$ cat src/rtl/ysyx_22050854_pkg.sv
// Shared encodings for the ID/EX pipeline slice.
//   src1_sel_e : operand-1 source (rs1 / pc / zero, 11 also reads as zero)
//   src2_sel_e : operand-2 source (rs2 / immediate)
//   alu_ext_e  : result-extension codes carried through to execute
package ysyx_22050854_pkg;

  typedef enum logic [1:0] {
    SRC1_RS1  = 2'b00,
    SRC1_PC   = 2'b01,
    SRC1_ZERO = 2'b10,
    SRC1_RSVD = 2'b11
  } src1_sel_e;

  typedef enum logic {
    SRC2_RS2 = 1'b0,
    SRC2_IMM = 1'b1
  } src2_sel_e;

  typedef enum logic [2:0] {
    ALUEXT_NONE   = 3'd0,
    ALUEXT_SEXT_W = 3'd1,
    ALUEXT_ZEXT_W = 3'd2,
    ALUEXT_SEXT_H = 3'd3,
    ALUEXT_ZEXT_H = 3'd4,
    ALUEXT_SEXT_B = 3'd5,
    ALUEXT_ZEXT_B = 3'd6
  } alu_ext_e;

endpackage

$ cat src/rtl/ysyx_22050854_id_ex_stage_if.sv
// Bundle of every non-clock signal between decode, the ID/EX slice,
// the forwarding sources and execute.
//   master : the surrounding pipeline (drives decode payload, forwarding,
//            flush, out_ready; observes the slice outputs)
//   slave  : the ID/EX slice itself
interface ysyx_22050854_id_ex_stage_if #(
  parameter int XLEN = 64,
  parameter int RA_W = 5
);
  logic            in_valid;
  logic            in_ready;
  logic [XLEN-1:0] id_pc;
  logic [XLEN-1:0] id_imm;
  logic [RA_W-1:0] id_rs1;
  logic [RA_W-1:0] id_rs2;
  logic [XLEN-1:0] id_rs1_data;
  logic [XLEN-1:0] id_rs2_data;
  logic [1:0]      id_src1_sel;
  logic            id_src2_sel;
  logic [3:0]      id_ALUctr;
  logic [3:0]      id_MULctr;
  logic [2:0]      id_ALUext;
  logic [RA_W-1:0] id_rd;
  logic            id_rd_wen;
  logic            id_mem_ren;
  logic            id_mem_wen;

  logic [RA_W-1:0] exm_rd;
  logic            exm_wen;
  logic            exm_is_load;
  logic [XLEN-1:0] exm_data;
  logic [RA_W-1:0] mwb_rd;
  logic            mwb_wen;
  logic [XLEN-1:0] mwb_data;

  logic            flush;

  logic            out_valid;
  logic            out_ready;
  logic [3:0]      ex_ALUctr;
  logic [3:0]      ex_MULctr;
  logic [2:0]      ex_ALUext;
  logic [XLEN-1:0] ex_src1;
  logic [XLEN-1:0] ex_src2;
  logic [XLEN-1:0] ex_store_data;
  logic [XLEN-1:0] ex_pc;
  logic [RA_W-1:0] ex_rd;
  logic            ex_rd_wen;
  logic            ex_mem_ren;
  logic            ex_mem_wen;
  logic            load_use_stall;
  logic [31:0]     stall_cnt;

  modport master (
    output in_valid, id_pc, id_imm, id_rs1, id_rs2, id_rs1_data, id_rs2_data,
           id_src1_sel, id_src2_sel, id_ALUctr, id_MULctr, id_ALUext,
           id_rd, id_rd_wen, id_mem_ren, id_mem_wen,
           exm_rd, exm_wen, exm_is_load, exm_data, mwb_rd, mwb_wen, mwb_data,
           flush, out_ready,
    input  in_ready, out_valid, ex_ALUctr, ex_MULctr, ex_ALUext, ex_src1,
           ex_src2, ex_store_data, ex_pc, ex_rd, ex_rd_wen, ex_mem_ren,
           ex_mem_wen, load_use_stall, stall_cnt
  );

  modport slave (
    input  in_valid, id_pc, id_imm, id_rs1, id_rs2, id_rs1_data, id_rs2_data,
           id_src1_sel, id_src2_sel, id_ALUctr, id_MULctr, id_ALUext,
           id_rd, id_rd_wen, id_mem_ren, id_mem_wen,
           exm_rd, exm_wen, exm_is_load, exm_data, mwb_rd, mwb_wen, mwb_data,
           flush, out_ready,
    output in_ready, out_valid, ex_ALUctr, ex_MULctr, ex_ALUext, ex_src1,
           ex_src2, ex_store_data, ex_pc, ex_rd, ex_rd_wen, ex_mem_ren,
           ex_mem_wen, load_use_stall, stall_cnt
  );
endinterface

$ cat src/rtl/ysyx_22050854_fwd_mux.sv
// Resolves one source register value with bypassing.
//   rs, rf_data           : register index and regfile read data
//   exm_rd/wen/data       : producer one stage ahead (highest priority)
//   mwb_rd/wen/data       : producer two stages ahead
//   data                  : resolved value (x0 always reads as zero)
module ysyx_22050854_fwd_mux #(
  parameter int XLEN = 64,
  parameter int RA_W = 5
) (
  input  logic [RA_W-1:0] rs,
  input  logic [XLEN-1:0] rf_data,
  input  logic [RA_W-1:0] exm_rd,
  input  logic            exm_wen,
  input  logic [XLEN-1:0] exm_data,
  input  logic [RA_W-1:0] mwb_rd,
  input  logic            mwb_wen,
  input  logic [XLEN-1:0] mwb_data,
  output logic [XLEN-1:0] data
);

  // The younger producer wins because it holds the newest value of rs.
  always_comb begin
    data = rf_data;
    if (rs == '0) begin
      data = '0;
    end else if (exm_wen && (exm_rd == rs)) begin
      data = exm_data;
    end else if (mwb_wen && (mwb_rd == rs)) begin
      data = mwb_data;
    end
  end

endmodule

$ cat src/rtl/ysyx_22050854_id_ex_stage.sv
// ID/EX pipeline register slice: one-entry valid/ready buffer that resolves
// operands with forwarding, detects load-use hazards and counts stall cycles.
//   clk, rst_n : clock and asynchronous active-low reset
//   bus        : slave view of the decode/forwarding/execute bundle
module ysyx_22050854_id_ex_stage
  import ysyx_22050854_pkg::*;
#(
  parameter int XLEN = 64,
  parameter int RA_W = 5
) (
  input logic clk,
  input logic rst_n,
  ysyx_22050854_id_ex_stage_if.slave bus
);

  logic [XLEN-1:0] rs1_val, rs2_val, src1_val, src2_val;
  logic            rs1_used, rs2_used, hazard, capture;

  logic            valid_q;
  logic [3:0]      alu_ctr_q, mul_ctr_q;
  logic [2:0]      alu_ext_q;
  logic [XLEN-1:0] src1_q, src2_q, store_q, pc_q;
  logic [RA_W-1:0] rd_q;
  logic            rd_wen_q, mem_ren_q, mem_wen_q;
  logic [31:0]     stall_cnt_q;

  ysyx_22050854_fwd_mux #(.XLEN(XLEN), .RA_W(RA_W)) u_fwd_rs1 (
    .rs(bus.id_rs1), .rf_data(bus.id_rs1_data),
    .exm_rd(bus.exm_rd), .exm_wen(bus.exm_wen), .exm_data(bus.exm_data),
    .mwb_rd(bus.mwb_rd), .mwb_wen(bus.mwb_wen), .mwb_data(bus.mwb_data),
    .data(rs1_val)
  );

  ysyx_22050854_fwd_mux #(.XLEN(XLEN), .RA_W(RA_W)) u_fwd_rs2 (
    .rs(bus.id_rs2), .rf_data(bus.id_rs2_data),
    .exm_rd(bus.exm_rd), .exm_wen(bus.exm_wen), .exm_data(bus.exm_data),
    .mwb_rd(bus.mwb_rd), .mwb_wen(bus.mwb_wen), .mwb_data(bus.mwb_data),
    .data(rs2_val)
  );

  // A load one stage ahead cannot forward yet; stores read rs2 even when
  // operand 2 is the immediate, so they count as rs2 users too.
  always_comb begin
    rs1_used = (bus.id_src1_sel == SRC1_RS1);
    rs2_used = (bus.id_src2_sel == SRC2_RS2) || bus.id_mem_wen;
    hazard   = bus.in_valid && bus.exm_wen && bus.exm_is_load &&
               (bus.exm_rd != '0) &&
               ((rs1_used && (bus.exm_rd == bus.id_rs1)) ||
                (rs2_used && (bus.exm_rd == bus.id_rs2)));
    capture  = bus.in_valid && bus.in_ready;
  end

  always_comb begin
    case (src1_sel_e'(bus.id_src1_sel))
      SRC1_RS1: src1_val = rs1_val;
      SRC1_PC:  src1_val = bus.id_pc;
      default:  src1_val = '0;
    endcase
    src2_val = (bus.id_src2_sel == SRC2_IMM) ? bus.id_imm : rs2_val;
  end

  assign bus.in_ready       = (!valid_q || bus.out_ready) && !hazard && !bus.flush;
  assign bus.load_use_stall = hazard;

  // Flush has top priority; the payload registers only move on a capture so
  // the outputs stay frozen while execute back-pressures.
  always_ff @(posedge clk or negedge rst_n) begin
    if (!rst_n) begin
      valid_q   <= 1'b0;
      alu_ctr_q <= '0;
      mul_ctr_q <= '0;
      alu_ext_q <= '0;
      src1_q    <= '0;
      src2_q    <= '0;
      store_q   <= '0;
      pc_q      <= '0;
      rd_q      <= '0;
      rd_wen_q  <= 1'b0;
      mem_ren_q <= 1'b0;
      mem_wen_q <= 1'b0;
    end else if (bus.flush) begin
      valid_q <= 1'b0;
    end else if (capture) begin
      valid_q   <= 1'b1;
      alu_ctr_q <= bus.id_ALUctr;
      mul_ctr_q <= bus.id_MULctr;
      alu_ext_q <= bus.id_ALUext;
      src1_q    <= src1_val;
      src2_q    <= src2_val;
      store_q   <= rs2_val;
      pc_q      <= bus.id_pc;
      rd_q      <= bus.id_rd;
      rd_wen_q  <= bus.id_rd_wen;
      mem_ren_q <= bus.id_mem_ren;
      mem_wen_q <= bus.id_mem_wen;
    end else if (bus.out_ready) begin
      valid_q <= 1'b0;
    end
  end

  always_ff @(posedge clk or negedge rst_n) begin
    if (!rst_n) begin
      stall_cnt_q <= '0;
    end else if (hazard) begin
      stall_cnt_q <= stall_cnt_q + 32'd1;
    end
  end

  // Side-effect controls are masked so a bubble can never write state.
  assign bus.out_valid     = valid_q;
  assign bus.ex_ALUctr     = alu_ctr_q;
  assign bus.ex_MULctr     = mul_ctr_q;
  assign bus.ex_ALUext     = alu_ext_q;
  assign bus.ex_src1       = src1_q;
  assign bus.ex_src2       = src2_q;
  assign bus.ex_store_data = store_q;
  assign bus.ex_pc         = pc_q;
  assign bus.ex_rd         = rd_q;
  assign bus.ex_rd_wen     = valid_q && rd_wen_q;
  assign bus.ex_mem_ren    = valid_q && mem_ren_q;
  assign bus.ex_mem_wen    = valid_q && mem_wen_q;
  assign bus.stall_cnt     = stall_cnt_q;

endmodule
$ cat src/flat_wrapper.sv
// flat-port wrapper written by rule: the top's interface ports become plain ports
module ysyx_22050854_id_ex_stage_flat import ysyx_22050854_pkg::*;
#(
  parameter int XLEN = 64,
  parameter int RA_W = 5
)
  (clk, rst_n, bus_in_valid, bus_id_pc, bus_id_imm, bus_id_rs1, bus_id_rs2, bus_id_rs1_data, bus_id_rs2_data, bus_id_src1_sel, bus_id_src2_sel, bus_id_ALUctr, bus_id_MULctr, bus_id_ALUext, bus_id_rd, bus_id_rd_wen, bus_id_mem_ren, bus_id_mem_wen, bus_exm_rd, bus_exm_wen, bus_exm_is_load, bus_exm_data, bus_mwb_rd, bus_mwb_wen, bus_mwb_data, bus_flush, bus_out_ready, bus_in_ready, bus_out_valid, bus_ex_ALUctr, bus_ex_MULctr, bus_ex_ALUext, bus_ex_src1, bus_ex_src2, bus_ex_store_data, bus_ex_pc, bus_ex_rd, bus_ex_rd_wen, bus_ex_mem_ren, bus_ex_mem_wen, bus_load_use_stall, bus_stall_cnt);
  ysyx_22050854_id_ex_stage_if #(.XLEN(XLEN), .RA_W(RA_W)) bus_i ();
  input logic clk;
  input logic rst_n;
  input wire logic [$bits(bus_i.in_valid)-1:0] bus_in_valid;
  input wire logic [$bits(bus_i.id_pc)-1:0] bus_id_pc;
  input wire logic [$bits(bus_i.id_imm)-1:0] bus_id_imm;
  input wire logic [$bits(bus_i.id_rs1)-1:0] bus_id_rs1;
  input wire logic [$bits(bus_i.id_rs2)-1:0] bus_id_rs2;
  input wire logic [$bits(bus_i.id_rs1_data)-1:0] bus_id_rs1_data;
  input wire logic [$bits(bus_i.id_rs2_data)-1:0] bus_id_rs2_data;
  input wire logic [$bits(bus_i.id_src1_sel)-1:0] bus_id_src1_sel;
  input wire logic [$bits(bus_i.id_src2_sel)-1:0] bus_id_src2_sel;
  input wire logic [$bits(bus_i.id_ALUctr)-1:0] bus_id_ALUctr;
  input wire logic [$bits(bus_i.id_MULctr)-1:0] bus_id_MULctr;
  input wire logic [$bits(bus_i.id_ALUext)-1:0] bus_id_ALUext;
  input wire logic [$bits(bus_i.id_rd)-1:0] bus_id_rd;
  input wire logic [$bits(bus_i.id_rd_wen)-1:0] bus_id_rd_wen;
  input wire logic [$bits(bus_i.id_mem_ren)-1:0] bus_id_mem_ren;
  input wire logic [$bits(bus_i.id_mem_wen)-1:0] bus_id_mem_wen;
  input wire logic [$bits(bus_i.exm_rd)-1:0] bus_exm_rd;
  input wire logic [$bits(bus_i.exm_wen)-1:0] bus_exm_wen;
  input wire logic [$bits(bus_i.exm_is_load)-1:0] bus_exm_is_load;
  input wire logic [$bits(bus_i.exm_data)-1:0] bus_exm_data;
  input wire logic [$bits(bus_i.mwb_rd)-1:0] bus_mwb_rd;
  input wire logic [$bits(bus_i.mwb_wen)-1:0] bus_mwb_wen;
  input wire logic [$bits(bus_i.mwb_data)-1:0] bus_mwb_data;
  input wire logic [$bits(bus_i.flush)-1:0] bus_flush;
  input wire logic [$bits(bus_i.out_ready)-1:0] bus_out_ready;
  output wire logic [$bits(bus_i.in_ready)-1:0] bus_in_ready;
  output wire logic [$bits(bus_i.out_valid)-1:0] bus_out_valid;
  output wire logic [$bits(bus_i.ex_ALUctr)-1:0] bus_ex_ALUctr;
  output wire logic [$bits(bus_i.ex_MULctr)-1:0] bus_ex_MULctr;
  output wire logic [$bits(bus_i.ex_ALUext)-1:0] bus_ex_ALUext;
  output wire logic [$bits(bus_i.ex_src1)-1:0] bus_ex_src1;
  output wire logic [$bits(bus_i.ex_src2)-1:0] bus_ex_src2;
  output wire logic [$bits(bus_i.ex_store_data)-1:0] bus_ex_store_data;
  output wire logic [$bits(bus_i.ex_pc)-1:0] bus_ex_pc;
  output wire logic [$bits(bus_i.ex_rd)-1:0] bus_ex_rd;
  output wire logic [$bits(bus_i.ex_rd_wen)-1:0] bus_ex_rd_wen;
  output wire logic [$bits(bus_i.ex_mem_ren)-1:0] bus_ex_mem_ren;
  output wire logic [$bits(bus_i.ex_mem_wen)-1:0] bus_ex_mem_wen;
  output wire logic [$bits(bus_i.load_use_stall)-1:0] bus_load_use_stall;
  output wire logic [$bits(bus_i.stall_cnt)-1:0] bus_stall_cnt;
  assign bus_i.in_valid = bus_in_valid;
  assign bus_i.id_pc = bus_id_pc;
  assign bus_i.id_imm = bus_id_imm;
  assign bus_i.id_rs1 = bus_id_rs1;
  assign bus_i.id_rs2 = bus_id_rs2;
  assign bus_i.id_rs1_data = bus_id_rs1_data;
  assign bus_i.id_rs2_data = bus_id_rs2_data;
  assign bus_i.id_src1_sel = bus_id_src1_sel;
  assign bus_i.id_src2_sel = bus_id_src2_sel;
  assign bus_i.id_ALUctr = bus_id_ALUctr;
  assign bus_i.id_MULctr = bus_id_MULctr;
  assign bus_i.id_ALUext = bus_id_ALUext;
  assign bus_i.id_rd = bus_id_rd;
  assign bus_i.id_rd_wen = bus_id_rd_wen;
  assign bus_i.id_mem_ren = bus_id_mem_ren;
  assign bus_i.id_mem_wen = bus_id_mem_wen;
  assign bus_i.exm_rd = bus_exm_rd;
  assign bus_i.exm_wen = bus_exm_wen;
  assign bus_i.exm_is_load = bus_exm_is_load;
  assign bus_i.exm_data = bus_exm_data;
  assign bus_i.mwb_rd = bus_mwb_rd;
  assign bus_i.mwb_wen = bus_mwb_wen;
  assign bus_i.mwb_data = bus_mwb_data;
  assign bus_i.flush = bus_flush;
  assign bus_i.out_ready = bus_out_ready;
  assign bus_in_ready = bus_i.in_ready;
  assign bus_out_valid = bus_i.out_valid;
  assign bus_ex_ALUctr = bus_i.ex_ALUctr;
  assign bus_ex_MULctr = bus_i.ex_MULctr;
  assign bus_ex_ALUext = bus_i.ex_ALUext;
  assign bus_ex_src1 = bus_i.ex_src1;
  assign bus_ex_src2 = bus_i.ex_src2;
  assign bus_ex_store_data = bus_i.ex_store_data;
  assign bus_ex_pc = bus_i.ex_pc;
  assign bus_ex_rd = bus_i.ex_rd;
  assign bus_ex_rd_wen = bus_i.ex_rd_wen;
  assign bus_ex_mem_ren = bus_i.ex_mem_ren;
  assign bus_ex_mem_wen = bus_i.ex_mem_wen;
  assign bus_load_use_stall = bus_i.load_use_stall;
  assign bus_stall_cnt = bus_i.stall_cnt;
  ysyx_22050854_id_ex_stage #(.XLEN(XLEN), .RA_W(RA_W)) u_core (.clk(clk), .rst_n(rst_n), .bus(bus_i));
endmodule
$ cat config.mk
export PLATFORM = asap7
export DESIGN_NAME = ysyx_22050854_id_ex_stage_flat
export DESIGN_NICKNAME = d
export VERILOG_FILES = /design/src/rtl/ysyx_22050854_pkg.sv /design/src/rtl/ysyx_22050854_id_ex_stage_if.sv /design/src/rtl/ysyx_22050854_fwd_mux.sv /design/src/rtl/ysyx_22050854_id_ex_stage.sv /design/src/flat_wrapper.sv
export SDC_FILE = /design/constraint.sdc
export NUM_CORES = 1
export LEC_CHECK = 0
export BUFFER_PORTS_ARGS = -buffer_cell BUFx2_ASAP7_75t_R
export CORE_ASPECT_RATIO = 0.6
export CORE_MARGIN = 1.5
export CORE_UTILIZATION = 50
export CORNER = BC
export CTS_CLUSTER_SIZE = 16
export DETAILED_ROUTE_END_ITERATION = 8
export PLACE_DENSITY = 0.8
export SLEW_MARGIN = 20
export SYNTH_ARGS = -nofsm -noshare
export SYNTH_HDL_FRONTEND = slang
export SYNTH_SLANG_ARGS = --single-unit
$ cat constraint.sdc
# times in ps, capacitances in fF
create_clock -name clk -period 770 [get_ports clk]
set_input_delay 77 -clock clk [delete_from_list [all_inputs] [get_ports clk]]
set_output_delay 77 -clock clk [all_outputs]
set_load 5 [all_outputs]
$ cat asap7_excerpts/config.mk
# Some lines of asap7/config.mk
# A value set with ?= is a default, which the design's own settings replace.
export DONT_USE_CELLS          = *x1p*_ASAP7* *xp*_ASAP7*
export DONT_USE_CELLS          += SDF* ICG*
export IO_PLACER_H             ?= M4
export IO_PLACER_V             ?= M5
export PLACE_DENSITY ?= 0.60
export MIN_ROUTING_LAYER       ?= M2
export MIN_CLK_ROUTING_LAYER   ?= M4
export MAX_ROUTING_LAYER       ?= M7
$ cat asap7_excerpts/tech.lef
# Some lines of asap7/lef/asap7_tech_1x_201209.lef
LAYER M1
  TYPE ROUTING ;
  DIRECTION VERTICAL ;
  PITCH 0.036 ;
  WIDTH 0.018 ;
END M1
LAYER M2
  TYPE ROUTING ;
  DIRECTION HORIZONTAL ;
  WIDTH 0.018 ;
  PITCH 0.045 0.036 ;
END M2
LAYER M3
  TYPE ROUTING ;
  DIRECTION VERTICAL ;
  PITCH 0.036 ;
  WIDTH 0.018 ;
END M3
LAYER M4
  TYPE ROUTING ;
  DIRECTION HORIZONTAL ;
  PITCH 0.048 ;
  WIDTH 0.024 ;
END M4
LAYER M5
  TYPE ROUTING ;
  DIRECTION VERTICAL ;
  PITCH 0.048 ;
  WIDTH 0.024 ;
END M5
LAYER M6
  TYPE ROUTING ;
  DIRECTION HORIZONTAL ;
  PITCH 0.064 ;
  WIDTH 0.032 ;
END M6
LAYER M7
  TYPE ROUTING ;
  DIRECTION VERTICAL ;
  PITCH 0.064 ;
  WIDTH 0.032 ;
  TYPE ROUTING ;
  DIRECTION VERTICAL ;
END M7
# Some lines of asap7/lef/asap7sc7p5t_28_R_1x_220121a.lef
SITE asap7sc7p5t
  CLASS CORE ;
  SIZE 0.054 BY 0.270 ;
END asap7sc7p5t
$ cat asap7_excerpts/setRC.tcl
# Some lines of asap7/setRC.tcl
# kohm/um and fF/um, for estimates until the routed wires are extracted.
set_layer_rc -layer M2 -resistance 4.62311E-02 -capacitance 1.84542E-01
set_layer_rc -layer M3 -resistance 3.63251E-02 -capacitance 1.53955E-01
set_layer_rc -layer M4 -resistance 2.03083E-02 -capacitance 1.89434E-01
set_layer_rc -layer M5 -resistance 1.93005E-02 -capacitance 1.71593E-01
set_layer_rc -layer M6 -resistance 1.18619E-02 -capacitance 1.76146E-01
set_layer_rc -layer M7 -resistance 1.25311E-02 -capacitance 1.47030E-01
set_wire_rc -signal -resistance 3.23151E-02 -capacitance 1.73323E-01
set_wire_rc -clock -resistance 5.13971E-02 -capacitance 1.44549E-01
$ cat asap7_excerpts/cells.lib
/* Excerpt of the cell library that the flow read, with its values unchanged. Cells: for some kinds
   of gate, the type with the most total area after synthesis of run 1. Some cells of the worst
   setup path after layout of run 1 are included. Some of that path's arcs have their delay table,
   in full. All files have the units and conditions of the first. Everything else is left out. */
/* asap7/lib/NLDM/asap7sc7p5t_AO_RVT_FF_nldm_211120.lib.gz */
library (asap7sc7p5t_AO_RVT_FF_nldm_211120) {
  delay_model : table_lookup;
  capacitive_load_unit (1,ff);
  leakage_power_unit : "1pW";
  time_unit : "1ps";
  voltage_unit : "1V";
  nom_temperature : 0;
  nom_voltage : 0.77;
  operating_conditions (PVT_0P77V_0C) {
    process : 1;
    temperature : 0;
    voltage : 0.77;
  }
  lu_table_template (delay_template_7x7_x1) {
    variable_1 : input_net_transition;
    variable_2 : total_output_net_capacitance;
  }
  cell (AO21x1_ASAP7_75t_R) {
    area : 0.08748;
    leakage_power () {
      value : 82.0151;
    }
    pin (Y) {
      direction : output;
      function : "(A1 * A2) + (B)";
    }
    pin (A1) {
      direction : input;
      capacitance : 0.620008;
    }
    pin (A2) {
      direction : input;
      capacitance : 0.634173;
    }
    pin (B) {
      direction : input;
      capacitance : 0.634463;
    }
  }
  cell (AO21x2_ASAP7_75t_R) {
    area : 0.10206;
    pin (Y) {
      direction : output;
      function : "(A1 * A2) + (B)";
      timing () {
        related_pin : "A1";
        timing_sense : positive_unate;
        timing_type : combinational;
        cell_fall (delay_template_7x7_x1) {
          index_1 ("5, 10, 20, 40, 80, 160, 320");
          index_2 ("1.44, 2.88, 5.76, 11.52, 23.04, 46.08, 92.16");
          values ( \
            "17.4642, 19.9547, 24.0612, 31.2954, 44.8881, 71.6422, 124.978", \
            "18.8676, 21.3542, 25.482, 32.7247, 46.3245, 73.0782, 126.416", \
            "22.0523, 24.496, 28.6071, 35.6786, 49.2784, 76.0168, 129.349", \
            "27.2385, 29.7824, 33.9619, 41.2392, 54.9537, 81.4505, 134.983", \
            "34.4954, 37.1322, 41.4537, 48.817, 62.4868, 89.2844, 142.636", \
            "44.6912, 47.6139, 52.1209, 59.649, 73.3879, 100.202, 153.628", \
            "60.3212, 63.6325, 68.6304, 76.3654, 90.4122, 117.071, 170.518" \
          );
        }
      }
    }
    pin (A1) {
      direction : input;
      capacitance : 0.619635;
    }
    pin (A2) {
      direction : input;
      capacitance : 0.635558;
    }
    pin (B) {
      direction : input;
      capacitance : 0.635811;
    }
  }
}
/* asap7/lib/NLDM/asap7sc7p5t_INVBUF_RVT_FF_nldm_220122.lib.gz */
library (asap7sc7p5t_INVBUF_RVT_FF_nldm_211120) {
  lu_table_template (delay_template_7x7_x1) {
    variable_1 : input_net_transition;
    variable_2 : total_output_net_capacitance;
  }
  cell (BUFx2_ASAP7_75t_R) {
    area : 0.0729;
    leakage_power () {
      value : 86.9786;
    }
    pin (Y) {
      direction : output;
      function : "A";
      timing () {
        related_pin : "A";
        timing_sense : positive_unate;
        timing_type : combinational;
        cell_fall (delay_template_7x7_x1) {
          index_1 ("5, 10, 20, 40, 80, 160, 320");
          index_2 ("1.44, 2.88, 5.76, 11.52, 23.04, 46.08, 92.16");
          values ( \
            "13.3951, 15.6055, 19.421, 26.363, 39.8217, 66.6058, 120.096", \
            "15.033, 17.2451, 21.0313, 27.9712, 41.4448, 68.2199, 121.71", \
            "18.1586, 20.3794, 24.1683, 31.066, 44.5322, 71.325, 124.821", \
            "22.9131, 25.2633, 29.1814, 36.1697, 49.6531, 76.4239, 129.922", \
            "29.5341, 32.0679, 36.0939, 43.2757, 56.7233, 83.4518, 136.725", \
            "38.7051, 41.5085, 45.8997, 53.2235, 66.7106, 93.3994, 146.873", \
            "51.8613, 55.0698, 59.9474, 67.7138, 81.4166, 108.192, 161.789" \
          );
        }
      }
    }
    pin (A) {
      direction : input;
      capacitance : 0.577042;
    }
  }
  cell (INVx1_ASAP7_75t_R) {
    area : 0.04374;
    leakage_power () {
      value : 32.6162;
    }
    pin (Y) {
      direction : output;
      function : "!A";
    }
    pin (A) {
      direction : input;
      capacitance : 0.683716;
    }
  }
}
/* asap7/lib/NLDM/asap7sc7p5t_SIMPLE_RVT_FF_nldm_211120.lib.gz */
library (asap7sc7p5t_SIMPLE_RVT_FF_nldm_250407) {
  cell (AND3x1_ASAP7_75t_R) {
    area : 0.08748;
    cell_leakage_power : 64.4823;
    leakage_power () {
      value : 64.4823;
    }
    pin (Y) {
      direction : output;
      function : "(A * B * C)";
    }
    pin (A) {
      direction : input;
      capacitance : 0.653322;
    }
    pin (B) {
      direction : input;
      capacitance : 0.612447;
    }
    pin (C) {
      direction : input;
      capacitance : 0.645417;
    }
  }
}
/* asap7/lib/NLDM/asap7sc7p5t_SEQ_RVT_FF_nldm_220123.lib */
library (asap7sc7p5t_SEQ_RVT_FF_nldm_220123) {
  cell (DFFASRHQNx1_ASAP7_75t_R) {
    area : 0.37908;
    leakage_power () {
      value : 190.671;
    }
    pin (QN) {
      direction : output;
      function : "IQN";
    }
    pin (CLK) {
      direction : input;
      capacitance : 0.503152;
    }
    pin (D) {
      direction : input;
      capacitance : 0.623429;
    }
    pin (RESETN) {
      direction : input;
      capacitance : 0.802909;
    }
    pin (SETN) {
      direction : input;
      capacitance : 1.16446;
    }
    ff (IQN,IQNN) {
      clear : "!SETN";
      clocked_on : "CLK";
      next_state : "!D";
      preset : "!RESETN";
    }
  }
}
* Word-level counts from Yosys, hierarchy flattened
Cells that the tools add are included.
** Cells by class
- Add/sub/neg operators :: 1
- Reductions and logical operators :: 28
- Multiplexer cells :: 11
- Equality and inequality tests :: 5
- Bitwise logic cells :: 2
** Operators by type and width (count)
- $mux W64 :: 7
- $pmux W64 S2 :: 1
- $add A32 B1 Y32 const B :: 1
- $eq A5 B5 Y1 :: 4
- $logic_and A1 B1 Y1 :: 16
- $logic_not A5 Y1 :: 2
- $reduce_bool A5 Y1 :: 1
- $logic_not A1 Y1 :: 3
- $logic_or A1 B1 Y1 :: 3
- $mux W1 :: 3
- $reduce_bool A3 Y1 :: 1
- $eq A2 B1 Y1 const B :: 1
- $logic_not A2 Y1 :: 1
- $not A1 Y1 :: 2
- $reduce_and A2 Y1 :: 1
** Word-level totals
- Output and inout bits :: 310
- Word-level logic and storage cells :: 60
- Flip-flop bits (word level) :: 308
- Input port bits :: 434

* Longest topological paths before layout
Gate-level depths: netlist of run 1.
- Depth in word-level cells :: 11
- Depth in mapped cells :: 9
- Mapped depth without buffers :: 7

* Hierarchy
Synthesis of run 1 repeated with hierarchy kept, for this count alone.
** Unflattened totals
- Cells, all modules :: 2347
- Area total of the unflattened synthesis :: 305.509 µm²
** Modules (own cells, without submodules)
- ysyx_22050854_id_ex_stage :: instances 1, area an instance 247.218 µm², cells each 1829, seq. area each 116.757 µm²
- ysyx_22050854_fwd_mux :: instances 2, area an instance 29.145 µm², cells each 259, seq. area each 0.000 µm²

* Worst setup path before layout of run 1
No wires, ideal clock.
- Kind :: input -> output
- Start point :: input port bus_exm_rd[3]
- End point :: output port bus_in_ready
- Stages on the path :: 7
- Setup slack :: 454.8 ps
- Arrival time :: 238.2 ps
- Path through :: XOR2x2 AO221x1 OR3x1 AO21x1 BUFx2 BUFx2 AND3x1
** Between the ends
- Word-level cells in the longest chain between the ends :: 7
- Elaborated cells between the ends (all ways) :: 11
** RTL lines
- start: declaration :: line flat_wrapper.sv:27 : input wire logic [$bits(bus_i.exm_rd)-1:0] bus_exm_rd;
- $eq A5 B5 Y1 (on tied branches) :: line ysyx_22050854_id_ex_stage.sv:48, ysyx_22050854_id_ex_stage.sv:49
- $logic_and A1 B1 Y1 (on tied branches) :: line ysyx_22050854_id_ex_stage.sv:48, ysyx_22050854_id_ex_stage.sv:49
- $logic_or A1 B1 Y1 :: line ysyx_22050854_id_ex_stage.sv:48 : ((rs1_used && (bus.exm_rd == bus.id_rs1)) ||
- $logic_and A1 B1 Y1 (*) :: line ysyx_22050854_id_ex_stage.sv:47 : (bus.exm_rd != '0) &&
- $logic_not A1 Y1 (*) :: line ysyx_22050854_id_ex_stage.sv:62 : assign bus.in_ready = (!valid_q || bus.out_ready) && !hazard && !bus.flush;
- $logic_and A1 B1 Y1 (*) (2 in series) :: line ysyx_22050854_id_ex_stage.sv:62
- end: declaration :: line flat_wrapper.sv:36 : output wire logic [$bits(bus_i.in_ready)-1:0] bus_in_ready;
Every way passes the cells marked *; elsewhere a longest branch is shown, timed or not.

* Worst setup path in the final report of run 1
- Start point :: input port bus_id_src2_sel
- End point :: register u_core.src2_q[58] (netlist: u_core.bus.ex_src2[58])
** Between the ends
- Word-level cells in the longest chain between the ends :: 10
- Elaborated cells between the ends (all ways) :: 11
** RTL lines
- start: declaration :: line flat_wrapper.sv:19 : input wire logic [$bits(bus_i.id_src2_sel)-1:0] bus_id_src2_sel;
- $not A1 Y1 :: line ysyx_22050854_id_ex_stage.sv:45 : rs2_used = (bus.id_src2_sel == SRC2_RS2) || bus.id_mem_wen;
- $logic_or A1 B1 Y1 :: line ysyx_22050854_id_ex_stage.sv:45
- $logic_and A1 B1 Y1 :: line ysyx_22050854_id_ex_stage.sv:49 : (rs2_used && (bus.exm_rd == bus.id_rs2)));
- $logic_or A1 B1 Y1 :: line ysyx_22050854_id_ex_stage.sv:48
- $logic_and A1 B1 Y1 :: line ysyx_22050854_id_ex_stage.sv:47
- $logic_not A1 Y1 :: line ysyx_22050854_id_ex_stage.sv:62
- $logic_and A1 B1 Y1 (2 in series) :: line ysyx_22050854_id_ex_stage.sv:62
- $logic_and A1 B1 Y1 :: line ysyx_22050854_id_ex_stage.sv:50 : capture = bus.in_valid && bus.in_ready;
- $reduce_and A2 Y1 (no line)
- end signal: assignment :: line ysyx_22050854_id_ex_stage.sv:89 : src2_q <= src2_val;
- end: declaration :: line ysyx_22050854_id_ex_stage.sv:22 : logic [XLEN-1:0] src1_q, src2_q, store_q, pc_q;
Parallel ways exist; a longest one is shown, timed or not.
A chain may end at the register's enable or synchronous reset.

* Cells and area after synthesis of run 1, for the excerpt's cell types
** Cells by type
- DFFASRHQNx1 :: count 308, area of all instances 116.757 µm²
- AO21x1 :: count 248, area of all instances 21.695 µm²
- AND3x1 :: count 200, area of all instances 17.496 µm²
- BUFx2 :: count 203, area of all instances 14.799 µm²
- INVx1 :: count 331, area of all instances 14.478 µm²
- types not in the excerpt (29) :: count 755, area of all instances 87.976 µm²
- all cells :: count 2045, area of all instances 273.200 µm²

* Slew, load and delay along the final worst setup path of run 1
With extracted wires. A load is pins plus wire; the timer also models wire resistance, so a delay can differ from the table's value at that load.
** Launch
- Kind :: input -> register
- Arrival at the input port :: 77.0 ps
** Arc by arc
- BUFx2 :: timing arc A -> Y, transitions fall -> fall, wire delay to the input 0.1 ps, input transition 0.2 ps, load 0.83 fF, arc delay 10.9 ps, arrival at the output 87.9 ps
- BUFx3 :: timing arc A -> Y, transitions fall -> fall, wire delay to the input 0.1 ps, input transition 5.4 ps, load 56.26 fF, arc delay 44.9 ps, arrival at the output 132.9 ps
- INVx1 :: timing arc A -> Y, transitions fall -> rise, wire delay to the input 16.7 ps, input transition 119.2 ps, load 13.24 fF, arc delay 72.6 ps, arrival at the output 222.1 ps
- OAI21x1 :: timing arc A1 -> Y, transitions rise -> fall, wire delay to the input 3.7 ps, input transition 106.5 ps, load 0.77 fF, arc delay 11.1 ps, arrival at the output 237.0 ps
- OR3x1 :: timing arc C -> Y, transitions fall -> fall, wire delay to the input 0.1 ps, input transition 18.8 ps, load 0.72 fF, arc delay 22.1 ps, arrival at the output 259.1 ps
- AO21x2 :: timing arc A1 -> Y, transitions fall -> fall, wire delay to the input 0.1 ps, input transition 9.0 ps, load 3.41 fF, arc delay 21.8 ps, arrival at the output 280.9 ps
- BUFx6f :: timing arc A -> Y, transitions fall -> fall, wire delay to the input 0.2 ps, input transition 13.2 ps, load 110.77 fF, arc delay 19.4 ps, arrival at the output 300.5 ps
- NAND2x2 :: timing arc A -> Y, transitions fall -> rise, wire delay to the input 179.6 ps, input transition 568.0 ps, load 47.97 fF, arc delay 223.8 ps, arrival at the output 704.0 ps
- BUFx6f :: timing arc A -> Y, transitions rise -> rise, wire delay to the input 19.4 ps, input transition 296.6 ps, load 40.26 fF, arc delay 43.4 ps, arrival at the output 766.8 ps
- OA21x2 :: timing arc A1 -> Y, transitions rise -> rise, wire delay to the input 28.6 ps, input transition 100.4 ps, load 0.69 fF, arc delay 30.1 ps, arrival at the output 825.5 ps
** At the end point
- Arrival time :: 825.6 ps
- Data required time :: 823.4 ps
- Setup slack :: -2.1 ps

==> flow_summary.ini, run 1 <==
[cts]
path_clk_slew_ps = 11
clock_path_buffers = 3
cts_made_buffers = 23
cts_resized = 0
cts_tree = built
cts_setup_buffers = 0
htreeDepth = 1
hold_buffers = 0
cts-root-buf = BUFx8
clock_latency_ps = 72
cts_sinks = 308

[floorplan]
pin_count = 744
rows = 66
die_h_um = 21.11
die_x_um = 33.18
die-area_um2 = 700.2
start_util = 0.5088
fp.coreArea_um2 = 537.0

[setup_path]
path_buf_inv = 5
path_class = in2reg
slowest_stage = NAND2x2
arrival_ps = 826
crit_path_start_kind = primary input
path_delay_family = simple AND/OR/NAND/NOR gates
required_ps = 823
cp-end-kind = flop
cpMostUsedCell = BUFx6f
max_stage_delay_ps = 224
cp_max_fo = 138
path_cells = BUFx2 -> BUFx3 -> INVx1 -> OAI21x1 -> OR3x1 -> AO21x2 -> BUFx6f -> NAND2x2 -> BUFx6f -> OA21x2

[logic_synthesis]
synthTopCellsByArea = DFFASRHQNx1 43%, AO21x1 7.9%, AND3x1 6.4%
yosys-top-cells-count = 331 x INVx1, 308 x DFFASRHQNx1, 248 x AO21x1
ys_seq_elements = 308
yosys_warnings = 1
yosysMostFrequentCell = INVx1
async_reset_ff_frac = 1.000
syn_area_um2 = 273.2
synth.avg_cell_area_um2 = 0.1336
syn_inst = 2045
ys.flop_type = DFFASRHQNx1
synth_largest_area_cell = DFFASRHQNx1
ys_seq_area_frac = 0.4274
netlist.area_leader.share = 0.4274
synth.distinct_cells = 34

[min_path]
hold_class = in2async

[placement]
gp_congestion = 0.6245
place_hpwl_um = 7385
portBuffers = 743

[grt]
grt_first_pass_wirelength_um = 14950
grt_max_degree = 154
grt_pass1_vias = 23230
grt_overflow_total = 0
grtUsageTotal = 0.1718

[sta]
timing.final.hold_violations = 0
finalSetupTns_ps = -4.065
rsz0062_at_grt = false
setup_violations = 4
skew_ps = 7.977
clock.fmax_mhz = 1295
fin_ws_ps = -2.135
hold_slack_ps = 5.234
fin_crit_sh = 1.003
max_slew_margin = -1.004
slew_viol_final = 120
worst-slew-pin-transition_ps = 641.3
period_minus_slack_ps = 772.1

[route]
wl_m2_um = 2840
m4_length_um = 2331
wl_m3_um = 4588
drt_iter0_markers = 1096
wirelength_um = 10670
antenna_left = 0
wl_per_cell_um = 3.440
drtPass1Iterations = 5
drc_errors = 0
via_per_inst = 8.770
vias = 27200

[pwr]
p_comb_frac = 0.394
peakVddDrop_uv = 1979
p_seq_frac = 0.350
sw_frac_of_total = 0.3731
p_int_mw = 1.179
power_switching_uw = 701.6
power_density_nw_per_um2 = 5513
p_leak_nw = 165.4
p_clk_frac = 0.256

[final_layout]
diodes = 0
drive_gt1_frac = 0.3782
syn2layout_area_growth_pct = 24.85
nNetsFinal = 3370
nFillCells = 2814

[status]
violations = max-slew violations, negative setup slack
outcome = finished, violations left

[run]
maxCapViolations = 0
[flip-flops by register name, indices dropped and copies added (netlist names), 3 cells and up]
name,flops
u_core.bus.ex_pc,64
u_core.bus.ex_src1,64
u_core.bus.ex_src2,64
u_core.bus.ex_store_data,64
u_core.bus.stall_cnt,32
u_core.bus.ex_rd,5
u_core.bus.ex_ALUctr,4
u_core.bus.ex_MULctr,4
u_core.bus.ex_ALUext,3
[kinds of logic after synthesis]
logic type             after synthesis  synth area share
AO/OA/AOI/OAI                      657            0.2646
XOR/XNOR                            47           0.02807
buffers and inverters              535            0.1077
flip-flops                         308            0.4274
other                                1         0.0001601
AND/OR/NAND/NOR                    497            0.1721
[power by group through the flow]
stage	Combinational, mW	Clock (mW)	Sequential, mW
6_report	0.741	0.481	0.659
5_1_grt	0.759	0.494	0.663
4_1_cts	0.733	0.480	0.659
3_5_place_dp	0.730	0	0.669
3_3_place_gp	0.726	0	0.668
2_1_floorplan	0.495	0	0.663
[per-stage QoR]
| stage | cells | setup WS (ps) | utilization | total power [mW] | area, µm² |
|---|---|---|---|---|---|
| after global routing | 3101 | 270.5 | 0.6353 | 1.916 | 341.1 |
| after global placement | 3075 | 232.0 | 0.6205 | 1.393 | 333.2 |
| final | 3101 | -2.135 | 0.6353 | 1.881 | 341.1 |
| after detailed placement | 3075 | 234.2 | 0.6205 | 1.399 | 333.2 |
| after floorplan | 2352 | 454.8 | - | 1.157 | 286.6 |
| after CTS | 3099 | 295.0 | 0.6341 | 1.872 | 340.5 |
[cell type report]
class                   count  area (µm²)  share of cell area
inverters                 331       14.48             0.04244
clock buffers              23       6.940             0.02035
repair buffers            763       56.86              0.1667
clock inverters             1      0.3208           0.0009404
multi-input cells        1201       127.4              0.3736
tie cells                 308       13.47             0.03950
flip-flops and latches    308       116.8              0.3423
well taps                 166       4.841             0.01419
[final timing paths]
| path | cells after the start | slack [ps] | end | from |
|---|---|---|---|---|
| worst max register to register | 5 | 365 | u_core.bus.ex_src2[24] | u_core.bus.out_valid |
| worst max-delay path | 10 | -2 | u_core.bus.ex_src2[58] | bus_id_src2_sel |
| max in group asynchronous | 3 | 590 | u_core.bus.ex_store_data[15] | rst_n |
| worst min register to register | 1 | 39 | u_core.bus.ex_store_data[53] | u_core.bus.ex_store_data[53] |
| min in group clk | 2 | 16 | u_core.bus.out_valid | bus_flush |
| worst min-delay path | 1 | 5 | u_core.bus.ex_pc[47] | rst_n |
[worst register-to-register path: stages (launching register included)]
cell	delay (ps)
DFFASRHQNx1	60
OR2x2	29
AND3x4	58
BUFx3	145
OA211x2	81
AOI22x1	11
[cells in the final DEF (no fill, tap or decap), drive strengths merged, types with 44 or more instances in the layout]
master,synthesis,layout
AND5,51,51
INV,331,331
BUF,204,786
AO32,113,113
OR2,120,120
AO221,115,115
DFFASRHQN,308,308
XNOR2,44,44
TIEHI,1,308
OA21,118,118
AND3,200,200
AO21,248,248
[layer usage]
layer | global-route usage | share of wire
M7 | 0 | 0
M6 | 0 | 0.00038
M5 | 0.07904 | 0.085
M4 | 0.09636 | 0.22
M3 | 0.3158 | 0.43
M2 | 0.3614 | 0.27
No activity file was read; power rests on OpenSTA's default activity.
==> run 2: changes to the inputs <==
--- a/config.mk
+++ b/config.mk
@@ -7,7 +7,6 @@
 export LEC_CHECK = 0
 export BUFFER_PORTS_ARGS = -buffer_cell BUFx2_ASAP7_75t_R
 export CORE_ASPECT_RATIO = 0.6
-export CORE_MARGIN = 1.5
 export CORE_UTILIZATION = 50
 export CORNER = BC
 export CTS_CLUSTER_SIZE = 16
==> run 2 against run 1 <==
The run now ends clean. Final cell count unchanged. Combinational power is essentially flat. Clock-buffer cell count unchanged. Die area is 7.6% lower. Non-clock buffer count unchanged. Flip-flop and latch count did not move. Critical endpoint is now bus_load_use_stall.
==> flow_summary.ini, run 2 (synthesis gave the netlist of run 1 again) <==
[status]
outcome = finished clean

[cts]
cts_sinks = 308
htreeDepth = 1
clock_path_buffers = 3
cts_tree = built
cts_made_buffers = 23
clock_latency_ps = 72
cts-root-buf = BUFx8
path_clk_slew_ps = 12
cts_setup_buffers = 0

[sta]
skew_ps = 9.170
setup_violations = 0
max_slew_margin = 0.02590
period_minus_slack_ps = 556.7
finalSetupTns_ps = 0
worst-slew-pin-transition_ps = 311.7
rsz0062_at_grt = false
fin_crit_sh = 0.7230
clock.fmax_mhz = 1796
slew_viol_final = 0
timing.final.hold_violations = 0

[final_layout]
layout_common_cells = 743 x BUFx2, 331 x INVx1, 308 x DFFASRHQNx1, 308 x TIEHIx1, 247 x AO21x1
nFillCells = 2789
syn2layout_area_growth_pct = 24.85
nNetsFinal = 3370
diodes = 0
final_cell_count_no_fill = 3101
drive_gt1_frac = 0.3782
final_common_cell = BUFx2

[setup_path]
crit_path_start_kind = primary input
path_cells = BUFx2 -> INVx1 -> OAI21x1 -> OR3x1 -> AO21x2 -> INVx1 -> BUFx2
max_stage_delay_ps = 82
ff2ff_setup_slack_ps = 434
slowest_stage = INVx1
path_delay_family = buffers and inverters
path_class = in2out
r2r_cells = 5
timing.rr.end = u_core.bus.ex_src2[61]
crit_cells = 7
cp_max_fo = 65
rr_startpoint = u_core.bus.out_valid
crit_start = bus_id_src2_sel
cp-end-kind = primary output
arrival_ps = 480
required_ps = 693
path_buf_inv = 4
crit_path_end = bus_load_use_stall

[grt]
grt_max_degree = 167
grt_first_pass_wirelength_um = 14450
grt_pass1_vias = 23480
grt_overflow_total = 0
grtUsageTotal = 0.1806

[placement]
portBuffers = 743
place_hpwl_um = 7013
gp_congestion = 0.6331
dp_cells = 3074

[route]
wl_per_cell_um = 3.306
drt_iter0_markers = 1113
wirelength_um = 10250
drtPass1Iterations = 7
via_per_inst = 8.757
vias = 27160
drc_errors = 0
antenna_left = 0

[pwr]
power_density_nw_per_um2 = 5499
peakVddDrop_uv = 2014
p_leak_nw = 165.3

[floorplan]
die_h_um = 20.11
start_util = 0.5088
pin_count = 744
die_x_um = 32.18
rows = 66
fp.coreArea_um2 = 537.0
die-area_um2 = 647.0

[run]
maxCapViolations = 0

[min_path]
hold_class = in2async
-- run 2: cell types whose count changed in the layout (fill, tap and decap cells not counted) --
| cell | before | now |
|---|---|---|
| BUFx2 | 742 | 743 |
| BUFx3 | 11 | 10 |
-- run 2: layout make-up --
class	count	area, µm²	share of cell area
sequential	308	116.8	0.3423
multi-input combinational	1201	127.4	0.3736
tie	308	13.47	0.03950
inverter	331	14.48	0.04245
timing repair buffer	763	56.85	0.1667
clock inverter	1	0.3208	0.0009404
clock buffer	23	6.940	0.02035
tap	166	4.841	0.01419
-- run 2: timing repair --
| item | in CTS | in global routing |
|---|---|---|
| endpoints found under the hold margin | 0 | 1 |
| hold buffers | 0 | 1 |
| resized for setup | 0 | 0 |
-- run 2: layer usage --
layer	wire [µm]	global-route usage	up-vias	share of wire
M1	-	-	8755	-
M2	2788	0.3940	13950	0.27
M3	4594	0.3394	3662	0.45
M4	2078	0.08739	771	0.20
M5	774	0.07326	15	0.076
M6	10	0.0002888	4	0.00098
M7	5	0.0006941	-	0.00049
-- run 2: how the worst min path moves through the flow --
stage                            startpoint  slack [ps]  depth (start not counted)                      endpoint
3_5_place_dp   u_core.bus.ex_store_data[47]          38                          1  u_core.bus.ex_store_data[47]
2_1_floorplan  u_core.bus.ex_store_data[20]          37                          1  u_core.bus.ex_store_data[20]
6_report                              rst_n          15                          2          u_core.bus.ex_pc[52]
3_3_place_gp   u_core.bus.ex_store_data[51]          38                          1  u_core.bus.ex_store_data[51]
5_1_grt                           bus_flush          11                          2          u_core.bus.out_valid
4_1_cts                               rst_n           5                          1          u_core.bus.ex_pc[52]
-- run 2: where the power goes --
part | internal, mW | total [mW] | switching (mW) | leakage (nW)
Clock | 0.257 | 0.478 | 0.221 | 7.12
Combinational | 0.302 | 0.739 | 0.437 | 123
Sequential | 0.620 | 0.659 | 0.0390 | 35.7
-- run 2: metrics by stage --
step                        util  power (mW)  hold slack, ps  setup slack, ps  area [µm²]
final                     0.6352       1.876           15.29            213.3       341.1
after global routing      0.6352       1.913           10.51            201.1       341.1
after floorplan                -       1.157           36.90            454.8       286.6
after detailed placement  0.6204       1.395           38.15            223.7       333.1
after CTS                 0.6339       1.865           4.660            228.0       340.4
after global placement    0.6204       1.390           37.98            230.1       333.1
-- run 2: worst reg2reg max path, stage by stage (launching register included) --
cell and delay [ps]:
DFFASRHQNx1 62, OR2x2 30, AND3x4 31, NAND2x2 75
BUFx6f 56, OA21x2 68
